File: src/rtl/dmem_arbiter_pkg.sv
// Shared constants and the owner-tag encoding used to route read responses
// from the single memory port back to the fetch or data requester.
package dmem_arbiter_pkg;

    localparam int DEF_XLEN         = 32;
    localparam int DEF_MAX_D_STREAK = 4;

    typedef enum logic [1:0] {
        OWN_NONE = 2'd0,
        OWN_I    = 2'd1,
        OWN_D    = 2'd2
    } ownTag_t;

endpackage

File: src/rtl/dmem_arbiter_if.sv
// Core-side request/response bus (fetch + data ports) and the memory-macro bus.
// The master side drives requests; the slave side answers them.
interface dmem_arbiter_if #(
    parameter int XLEN = dmem_arbiter_pkg::DEF_XLEN
);
    logic            i_req;
    logic [XLEN-1:0] i_addr;
    logic            i_ready;
    logic            i_rvalid;
    logic [XLEN-1:0] i_rdata;
    logic            stall_if;
    logic            d_req;
    logic [3:0]      d_we;
    logic [XLEN-1:0] d_addr;
    logic [XLEN-1:0] d_wdata;
    logic            d_ready;
    logic            d_rvalid;
    logic [XLEN-1:0] d_rdata;
    logic            stall_mem;

    modport master (
        output i_req, i_addr, d_req, d_we, d_addr, d_wdata,
        input  i_ready, i_rvalid, i_rdata, stall_if,
        input  d_ready, d_rvalid, d_rdata, stall_mem
    );

    modport slave (
        input  i_req, i_addr, d_req, d_we, d_addr, d_wdata,
        output i_ready, i_rvalid, i_rdata, stall_if,
        output d_ready, d_rvalid, d_rdata, stall_mem
    );
endinterface

interface dmem_mem_if #(
    parameter int XLEN = dmem_arbiter_pkg::DEF_XLEN
);
    logic            mem_en;
    logic [3:0]      mem_we;
    logic [XLEN-1:0] mem_addr;
    logic [XLEN-1:0] mem_wdata;
    logic [XLEN-1:0] mem_rdata;

    modport master (
        output mem_en, mem_we, mem_addr, mem_wdata,
        input  mem_rdata
    );

    modport slave (
        input  mem_en, mem_we, mem_addr, mem_wdata,
        output mem_rdata
    );
endinterface

File: src/rtl/dmem_arbiter_resp_tag_pipe.sv
// RD_LATENCY-deep shift register of owner tags; the oldest tag lines up with
// the memory read data for the access that produced it.
module dmem_arbiter_resp_tag_pipe
    import dmem_arbiter_pkg::*;
#(
    parameter int RD_LATENCY = 1
) (
    input  logic    clk,
    input  logic    rst_n,
    input  ownTag_t tagIn,
    output ownTag_t tagOut
);

    ownTag_t tagStage [RD_LATENCY];

    // Reset flushes in-flight tags so no stale rvalid survives a reset.
    always_ff @(posedge clk or negedge rst_n) begin
        if (!rst_n) begin
            for (int k = 0; k < RD_LATENCY; k++) tagStage[k] <= OWN_NONE;
        end else begin
            tagStage[0] <= tagIn;
            for (int k = 1; k < RD_LATENCY; k++) tagStage[k] <= tagStage[k-1];
        end
    end

    assign tagOut = tagStage[RD_LATENCY-1];

endmodule

File: src/rtl/dmem_arbiter.sv
// Arbitrates one single-ported memory between fetch (I) and data (D) requesters.
// D wins conflicts, but after MAX_D_STREAK consecutive wins a waiting fetch is forced through.
module dmem_arbiter #(
    parameter int XLEN         = dmem_arbiter_pkg::DEF_XLEN,
    parameter int RD_LATENCY   = 1,
    parameter int MAX_D_STREAK = dmem_arbiter_pkg::DEF_MAX_D_STREAK
) (
    input logic           clk,
    input logic           rst_n,
    dmem_arbiter_if.slave core,
    dmem_mem_if.master    mem
);
    import dmem_arbiter_pkg::*;

    localparam logic [3:0]      STREAK_MAX = 4'(MAX_D_STREAK);
    localparam logic [XLEN-1:0] ZERO_WORD  = '0;

    logic       grantI;
    logic       grantD;
    logic [3:0] streak;
    logic [3:0] streakNext;
    ownTag_t    tagIn;
    ownTag_t    tagOut;

    function automatic logic [3:0] satInc(input logic [3:0] v);
        return (v == STREAK_MAX) ? v : v + 4'd1;
    endfunction

    always_comb begin
        grantD = core.d_req & (~core.i_req | (streak != STREAK_MAX));
        grantI = core.i_req & ~grantD;
    end

    // The streak only measures D wins while a fetch is actually waiting.
    always_comb begin
        streakNext = streak;
        if (!core.i_req || grantI) begin
            streakNext = '0;
        end else if (grantD) begin
            streakNext = satInc(streak);
        end
    end

    always_ff @(posedge clk or negedge rst_n) begin
        if (!rst_n) begin
            streak <= '0;
        end else begin
            streak <= streakNext;
        end
    end

    always_comb begin
        mem.mem_en    = 1'b0;
        mem.mem_we    = 4'h0;
        mem.mem_addr  = ZERO_WORD;
        mem.mem_wdata = ZERO_WORD;
        tagIn         = OWN_NONE;
        if (grantD) begin
            mem.mem_en    = 1'b1;
            mem.mem_we    = core.d_we;
            mem.mem_addr  = core.d_addr;
            mem.mem_wdata = core.d_wdata;
            tagIn         = (core.d_we == 4'h0) ? OWN_D : OWN_NONE;
        end else if (grantI) begin
            mem.mem_en   = 1'b1;
            mem.mem_addr = core.i_addr;
            tagIn        = OWN_I;
        end
    end

    dmem_arbiter_resp_tag_pipe #(
        .RD_LATENCY(RD_LATENCY)
    ) u_tagPipe (
        .clk    (clk),
        .rst_n  (rst_n),
        .tagIn  (tagIn),
        .tagOut (tagOut)
    );

    assign core.i_ready   = grantI;
    assign core.d_ready   = grantD;
    assign core.stall_if  = core.i_req & ~grantI;
    assign core.stall_mem = core.d_req & ~grantD;
    assign core.i_rvalid  = (tagOut == OWN_I);
    assign core.d_rvalid  = (tagOut == OWN_D);
    assign core.i_rdata   = mem.mem_rdata;
    assign core.d_rdata   = mem.mem_rdata;

endmodule

File: src/flat_wrapper.sv
// flat-port wrapper written by rule: the top's interface ports become plain ports
module dmem_arbiter_flat import dmem_arbiter_pkg::*;
#(
    parameter int XLEN         = dmem_arbiter_pkg::DEF_XLEN,
    parameter int RD_LATENCY   = 1,
    parameter int MAX_D_STREAK = dmem_arbiter_pkg::DEF_MAX_D_STREAK
)
  (clk, rst_n, core_i_req, core_i_addr, core_d_req, core_d_we, core_d_addr, core_d_wdata, core_i_ready, core_i_rvalid, core_i_rdata, core_stall_if, core_d_ready, core_d_rvalid, core_d_rdata, core_stall_mem, mem_mem_en, mem_mem_we, mem_mem_addr, mem_mem_wdata, mem_mem_rdata);
  dmem_arbiter_if #(.XLEN(XLEN)) core_i ();
  dmem_mem_if #(.XLEN(XLEN)) mem_i ();
  input logic clk;
  input logic rst_n;
  input wire logic [$bits(core_i.i_req)-1:0] core_i_req;
  input wire logic [$bits(core_i.i_addr)-1:0] core_i_addr;
  input wire logic [$bits(core_i.d_req)-1:0] core_d_req;
  input wire logic [$bits(core_i.d_we)-1:0] core_d_we;
  input wire logic [$bits(core_i.d_addr)-1:0] core_d_addr;
  input wire logic [$bits(core_i.d_wdata)-1:0] core_d_wdata;
  output wire logic [$bits(core_i.i_ready)-1:0] core_i_ready;
  output wire logic [$bits(core_i.i_rvalid)-1:0] core_i_rvalid;
  output wire logic [$bits(core_i.i_rdata)-1:0] core_i_rdata;
  output wire logic [$bits(core_i.stall_if)-1:0] core_stall_if;
  output wire logic [$bits(core_i.d_ready)-1:0] core_d_ready;
  output wire logic [$bits(core_i.d_rvalid)-1:0] core_d_rvalid;
  output wire logic [$bits(core_i.d_rdata)-1:0] core_d_rdata;
  output wire logic [$bits(core_i.stall_mem)-1:0] core_stall_mem;
  output wire logic [$bits(mem_i.mem_en)-1:0] mem_mem_en;
  output wire logic [$bits(mem_i.mem_we)-1:0] mem_mem_we;
  output wire logic [$bits(mem_i.mem_addr)-1:0] mem_mem_addr;
  output wire logic [$bits(mem_i.mem_wdata)-1:0] mem_mem_wdata;
  input wire logic [$bits(mem_i.mem_rdata)-1:0] mem_mem_rdata;
  assign core_i.i_req = core_i_req;
  assign core_i.i_addr = core_i_addr;
  assign core_i.d_req = core_d_req;
  assign core_i.d_we = core_d_we;
  assign core_i.d_addr = core_d_addr;
  assign core_i.d_wdata = core_d_wdata;
  assign core_i_ready = core_i.i_ready;
  assign core_i_rvalid = core_i.i_rvalid;
  assign core_i_rdata = core_i.i_rdata;
  assign core_stall_if = core_i.stall_if;
  assign core_d_ready = core_i.d_ready;
  assign core_d_rvalid = core_i.d_rvalid;
  assign core_d_rdata = core_i.d_rdata;
  assign core_stall_mem = core_i.stall_mem;
  assign mem_mem_en = mem_i.mem_en;
  assign mem_mem_we = mem_i.mem_we;
  assign mem_mem_addr = mem_i.mem_addr;
  assign mem_mem_wdata = mem_i.mem_wdata;
  assign mem_i.mem_rdata = mem_mem_rdata;
  dmem_arbiter #(.XLEN(XLEN), .RD_LATENCY(RD_LATENCY), .MAX_D_STREAK(MAX_D_STREAK)) u_core (.clk(clk), .rst_n(rst_n), .core(core_i), .mem(mem_i));
endmodule
File: config.mk
export PLATFORM = asap7
export DESIGN_NAME = dmem_arbiter_flat
export DESIGN_NICKNAME = d
export VERILOG_FILES = /design/src/rtl/dmem_arbiter_pkg.sv /design/src/rtl/dmem_arbiter_if.sv /design/src/rtl/dmem_arbiter_resp_tag_pipe.sv /design/src/rtl/dmem_arbiter.sv /design/src/flat_wrapper.sv
export SDC_FILE = /design/constraint.sdc
export NUM_CORES = 1
export LEC_CHECK = 0
export BUFFER_PORTS_ARGS = -buffer_cell BUFx4_ASAP7_75t_R
export CAP_MARGIN = 20
export CORE_MARGIN = 1.5
export CORE_UTILIZATION = 28
export CORNER = BC
export CTS_CLUSTER_SIZE = 16
export DETAILED_ROUTE_END_ITERATION = 7
export PLACE_DENSITY = 0.78
export SYNTH_ARGS = -nofsm -noshare
export SYNTH_HDL_FRONTEND = slang
export SYNTH_SLANG_ARGS = --single-unit
File: constraint.sdc
# times in ps, capacitances in fF
create_clock -name clk -period 153 [get_ports clk]
set_input_delay 15.3 -clock clk [delete_from_list [all_inputs] [get_ports clk]]
set_output_delay 15.3 -clock clk [all_outputs]
set_load 5 [all_outputs]
==> results.md, run 1 <==
* Status: finished, violations left
* Failing checks: negative setup slack
* DR DRC count at 0
* Finished Cell Area at 42.33 um^2
* Total Die Area at between 100 and 150 um^2
* Area contributors post-synth: BUFx2 27%, AO32x1 18%, AND3x1 16%, AND2x2 15%, DFFASRHQNx1 11%
* Port Buffers at roughly 180
* RSZ-0062 raised after global routing: true
* Vias/cell at around 6.5
* Dpl cells at 391
* Max-cap violations at 0
* Routed Antenna Nets at 0
* Clock slew at reported path FFs at approximately 9 ps
* Starting density of the core at ~29%
* Overflow after GRT at 0
* Peak VDD IR at 0.002440 V
* Vias in the first global route at roughly 2500
* N_diodes at 0
* Top-area cell type share of the netlist area at 27.15%
* Gp weighted congestion at approximately 0.54
* Core Rows at 31
* Drt initial violations at 93
* Fmax at 4630 MHz
* Post-synthesis sequential area ratio at between 10% and 20%
* GRT Total Usage at 7.742%
* Worst reg2reg startpoint: u_core.streak[3]
* Total CTS buffers at 3
* Setup tns final at -4287 ps
* CP max FO at 6
* Chip Width at roughly 12 um
* Crit path capture type: output port
* Top FF cell, synth: DFFASRHQNx1
* Synth Cell Area at 21.21 um^2
* DRT Pass-1 Iters at 4
* Post-synth top cells: 79 x BUFx2, 40 x AND3x1, 36 x AND2x2, 32 x AO32x1
* Cell Pwr Density at approximately 12000 mW/mm^2
* Arrival @ worst endpoint at 201 ps
* Dpl hpwl at approximately 750 um
* Core Area at 72.32 um^2
* CP Class: reg -> out
* Via count at 2678
* Yosys Warn Count at 1
* CTS tree: done
* Placed inst area at between 30 and 40 um^2
* Worst Setup Start Kind: flip-flop
* Avg WL per Cell at ~2.4 um
* Total power at approximately 0.49 mW
* Routed wire length at between 900 and 1000 um
* Most frequent cell after synthesis: BUFx2
* Post-layout min period at between 200 and 250 ps
* Final Setup Violations at between 70 and 80
* Ys async rst share at 100.0%
* Worst min path class: in -> async
* Largest net degree at the start of global routing at 78
* Final worst slack at -62.97 ps
* Unique masters post-synth at 19
* Fill cells at about 370
* H-tree depth at 1
* Worst-Margin Slew at roughly 140 ps
* Clock skew at between 0.9 and 1 ps
* Post-Layout Cell Count at 415
* Die Y at between 10 and 15 um
* Area leader, netlist: BUFx2
* First-pass GRT wire length at roughly 1400 um
* Layout Nets at roughly 490
* Area delta synth->final at 99.52%
* Synth Register Bits at 6
* Root buffer cell: BUFx2
* Syn Area/Cell at 0.09599 um^2
* Max-slew violations at 0
* IO Count at 275
* Clock latency on the worst-skew pair at around 26 ps
* Final hold vios at 0
* Pleak at ~35 nW
* CP Data Required Time at around 140 ps
* Worst slack at placement at -28.89 ps
* Share of layout cells above drive strength 1 at between 90 and 100%
* Clk sinks at 6
* Clock buffer depth at 2
* Post-Synthesis Cells at around 220
* Crit share post-route at 141.2%
* Slew HR at approximately 56%
* Critical path launch point: u_core.streak[0]
## worst max-delay path: stages (launching register included)
cell and delay (ps):
DFFASRHQNx1 47, NAND2x1 9, OR4x2 41, BUFx6f 18
BUFx6f 13, BUFx6f 13, AND3x4 16, BUFx6f 15
## kinds of logic after synthesis
family	Yosys count	synth area share, %
other cells	1	0.2062
flops	6	10.72
compound gates	34	19.24
xor+xnor	2	1.512
buf+inv	93	32.78
simple gates	85	35.53
## cell type report
class                           count  area [um^2]  share of cell area [%]
Multi-Input combinational cell    121        13.18                   31.14
Sequential cell                     6        2.274                   5.374
Timing Repair Buffer              211        24.32                   57.46
Inverter                            6       0.2624                  0.6200
Tap cell                           62        1.808                   4.271
Tie cell                            6       0.2624                  0.6200
Clock buffer                        3       0.2187                  0.5167
## registers in the layout, summed over array words and instances (netlist names)
| signal | count |
|---|---|
| u_core.streak | 4 |
| u_core.u_tagPipe.tagOut | 2 |
## routing by layer
metal	routed length [um]	up-vias	part of all wire (%)	track usage, %
M1	-	979	-	-
M5	135	29	14	5.396
M3	421	240	42	14.28
M6	11	4	1.1	0.9191
M4	113	178	11	4.617
M7	0	-	0	0
M2	309	1248	31	13.54
## placed cells by master (no fill, tap or decap), drive strengths merged, types with 2 or more instances in the layout
cell type / netlist / routed
AO32: 32 / 32
AND5: 2 / 2
OR4: 2 / 2
XOR2: 2 / 2
AND2: 36 / 36
DFFASRHQN: 6 / 6
AND3: 40 / 40
BUF: 87 / 214
INV: 6 / 6
TIEHI: 1 / 6
## metrics by stage
stage | hold WS [ps] | util [%]
floorplan | -1.604 | -
global placement | 17.39 | 51.25
global route | 11.58 | 58.53
CTS | 12.68 | 54.05
finish | 12.84 | 58.53
detailed placement | 17.33 | 51.25
## final timing paths
check / to / slack (ps) / cells after the start
setup / recovery: mem_mem_wdata[29] / -63 / 7
hold / removal: u_core.u_tagPipe.tagOut[0] / 13 / 3
setup reg to reg: u_core.streak[2] / -41 / 8
hold reg to reg: u_core.streak[0] / 64 / 2
max in group asynchronous: u_core.streak[1] / 129 / 3
min in group clk: u_core.u_tagPipe.tagOut[1] / 19 / 4
## where the power goes
group	switching (mW)	total (mW)	internal [mW]
clock	0.0204	0.0464	0.0260
sequential	0.00107	0.0387	0.0376
combinational	0.159	0.404	0.245
total	0.180	0.489	0.309
## timing repair
action,in CTS,in global routing
endpoints found under the setup margin,73,75
setup buffers,4,6
pin swaps,2,4
gates cloned,2,8
gates resized for setup,49,84
hold buffers,2,0
endpoints found under the hold margin,6,0
(Power assumes the default switching activity.)
==> run 2, diff against run 1 <==
--- a/config.mk
+++ b/config.mk
@@ -12,7 +12,9 @@
 export CORNER = BC
 export CTS_CLUSTER_SIZE = 16
 export DETAILED_ROUTE_END_ITERATION = 7
-export PLACE_DENSITY = 0.78
+export PLACE_DENSITY = 0.77
 export SYNTH_ARGS = -nofsm -noshare
 export SYNTH_HDL_FRONTEND = slang
+export SYNTH_HIERARCHICAL = 1
+export SYNTH_MINIMUM_KEEP_SIZE = 0
 export SYNTH_SLANG_ARGS = --single-unit
==> run 2 against run 1 <==
The run still ends with negative setup slack unresolved; die area up 2.5%; clock-buffer cell count unchanged; sequential share of layout area is 0.077 points lower; clock skew hardly changed; combinational power is 3% higher; maximum frequency up 5.1%.
==> results.md, run 2 <==
* Peak VDD IR at 0.001977 V (-19%)
* First-pass GRT wire length at 1412 um (+3.7%)
* GRT Total Usage at 8.001% (+0.26 points)
* Vias/cell at 6.384 (-1.1%)
* Clock buffer depth at 2 (unchanged)
* Fmax at 4865 MHz (+5.1%)
* Gp weighted congestion at 0.6090 (+13%)
* Placed inst area at 37.78 um^2 (+1.9%)
* Worst min path class: in -> async
* Total CTS buffers at 3 (unchanged)
* Drt initial violations at 52 (-44%)
* Core Area at 76.05 um^2 (+5.2%)
* Post-Layout Cell Count at 414 (-0.24%)
* Post-layout min period at 205.5 ps (-10.43 ps)
* Slew HR at 75.30% (+19 points)
* N_diodes at 0 (unchanged)
* Cell Pwr Density at 11750 mW/mm^2 (+1.8%)
* Clock slew at reported path FFs at 9 ps (about the same)
* Critical path launch point: u_core/streak[0]
* Vias in the first global route at 2691 (+5.6%)
* Area contributors post-synth: BUFx2 27%, AO32x1 17%, AND3x1 17%, AND2x2 14%, DFFASRHQNx1 10%
* Clock skew at 1.035 ps (+0.04065 ps)
* Finished Cell Area at 42.94 um^2 (+1.4%)
* Core Rows at 32 (+3.2%)
* Port Buffers at 178 (unchanged)
* Unique masters post-synth at 21 (+2)
* Synth Cell Area at 21.94 um^2 (+3.4%)
* Root buffer cell: BUFx2
* Area leader, netlist: BUFx2
* Synth Register Bits at 6 (unchanged)
* Die Y at 11.85 um (+1.3%)
* Worst reg2reg startpoint: u_core/streak[3]
* Final hold vios at 0 (unchanged)
* Worst Setup Start Kind: flip-flop
* Most common cell after layout, fill and taps aside: BUFx4
* CP Class: reg -> out
* Failing checks: negative setup slack
* Largest net degree at the start of global routing at 78 (unchanged)
* Clk sinks at 6 (unchanged)
* Yosys Warn Count at 34 (+33)
* Top FF cell, synth: DFFASRHQNx1
* Post-synthesis sequential area ratio at 10.37% (-0.36 points)
* Post-Synthesis Cells at 226 (+2.3%)
* H-tree depth at 1 (unchanged)
* Dpl hpwl at 762.9 um (+1.3%)
* Share of layout cells above drive strength 1 at 92.00% (+0.22 points)
* CP Capture Point: mem_mem_addr[9]
* Final Setup Violations at 74 (unchanged)
* CTS tree: done
* Fill cells at 427 (+16%)
* Setup tns final at -3535 ps (+751.9 ps)
* DRT Pass-1 Iters at 3 (-1)
* Crit share post-route at 134.3% (-6.8 points)
* Layout Nets at 488 (-0.61%)
* DR DRC count at 0 (unchanged)
* Worst-Margin Slew at 79.05 ps (-61.32 ps)
* CP max FO at 6 (unchanged)
* Starting density of the core at 28.85% (-0.48 points)
* Most frequent cell after synthesis: BUFx2
* Crit path capture type: output port
* Avg WL per Cell at 2.355 um (-1.4%)
* Fin util at 56.46% (-2.1 points)
* Pleak at 34.49 nW (-0.68%)
* Area delta synth->final at 95.68%
* Final worst slack at -52.54 ps (+10.43 ps)
* FF+latch area at 2.274 um^2 (unchanged)
* R2R Path End: u_core/streak[0]
* Most frequent cells in the layout: 106 x BUFx4, 87 x BUFx6f, 37 x AND3x2
* RSZ-0062 raised after global routing: true
* Syn Area/Cell at 0.09709 um^2 (+1.1%)
* Top-area cell type share of the netlist area at 26.58% (-0.57 points)
* Footprint of the multi-input gates at 13.43 um^2 (+1.9%)
* Total Die Area at 140.5 um^2 (+2.5%)
* Via count at 2643 (-1.3%)
* CP Data Required Time at 138 ps (about the same)
* Post-synth top cells: 80 x BUFx2, 42 x AND3x1, 35 x AND2x2, 32 x AO32x1, 6 x DFFASRHQNx1
* Routed wire length at 975 um (-1.6%)
* Dpl cells at 397 (+1.5%)
* IO Count at 275 (unchanged)
* R2R Setup Slk at -24 ps (+17 ps)
* Status: finished, violations left
* Max reg flops at 4 (unchanged)
* Clock latency on the worst-skew pair at 27 ps (about the same)
* Worst slack at placement at -27.00 ps (+1.897 ps)
* Arrival @ worst endpoint at 190 ps (-10 ps)
* Overflow after GRT at 0 (unchanged)
* Max-cap violations at 0 (unchanged)
* Chip Width at 11.85 um (+1.3%)
* Largest reg by FF count: u_core/streak
* FF-to-FF path depth at 6 (-2)
* Max-slew violations at 0 (unchanged)
* Ys async rst share at 100.0% (unchanged)
* Routed Antenna Nets at 0 (unchanged)
## run 2: power breakdown
group | internal, mW | switching (mW) | total (mW)
Sequential | 0.0375 | 0.00198 | 0.0394
Combinational | 0.254 | 0.163 | 0.417
Clock | 0.0260 | 0.0218 | 0.0478
## run 2: critical path: stages (launching register included)
cell and delay (ps):
DFFASRHQNx1 53, NAND3x2 11, OR3x2 36, BUFx6f 19, AO32x2 26, BUFx6f 15
## run 2: worst min path at each step
stage / startpoint / slack, ps / endpoint
floorplan: rst_n / -2 / u_core/streak[0]
CTS: rst_n / 12 / u_core/streak[1]
detailed placement: rst_n / 18 / u_core/streak[1]
finish: rst_n / 11 / u_core/streak[1]
global route: rst_n / 10 / u_core/streak[1]
global placement: rst_n / 18 / u_core/streak[1]
## run 2: kinds of logic (layout without fill, tap and decap cells)
| kind of cell | Yosys count | after routing | synth area share, % |
|---|---|---|---|
| xor+xnor | 2 | 2 | 1.462 |
| other cells | 2 | 6 | 0.3987 |
| simple gates | 85 | 86 | 34.42 |
| buf+inv | 96 | 215 | 34.22 |
| compound gates | 35 | 35 | 19.14 |
| flops | 6 | 6 | 10.37 |
## run 2: timing repair
| action | CTS | global route |
|---|---|---|
| hold buffers | 2 | 0 |
| gates resized for setup | 161 | 5 |
| endpoints found under the setup margin | 73 | 76 |
| hold endpoints to repair | 6 | 0 |
| setup buffers | 3 | 2 |
| cloned | 6 | 1 |
| pin swaps | 6 | 7 |
## run 2: per-stage QoR
step / hold WS [ps] / power, mW
global placement: 17.77 / 0.4087
detailed placement: 17.83 / 0.4098
global route: 10.41 / 0.5211
floorplan: -1.604 / 0.3167
finish: 11.20 / 0.5046
CTS: 11.66 / 0.5070
## run 2: layout make-up
cell class	instances	share of cell area (%)
Clock buffer	3	0.5093
Multi-Input combinational cell	123	31.27
Timing Repair Buffer	205	57.11
Inverter	7	0.8489
Tie cell	6	0.6112
Sequential cell	6	5.297
Tap cell	64	4.346
## run 2: per-layer routing
layer | wire, um | vias to the layer above | track usage [%]
M5 | 173 | 29 | 7.362
M1 | - | 972 | -
M3 | 391 | 250 | 13.90
M6 | 9 | 7 | 0.8629
M4 | 126 | 176 | 5.266
M7 | 0 | - | 0
M2 | 274 | 1209 | 13.10
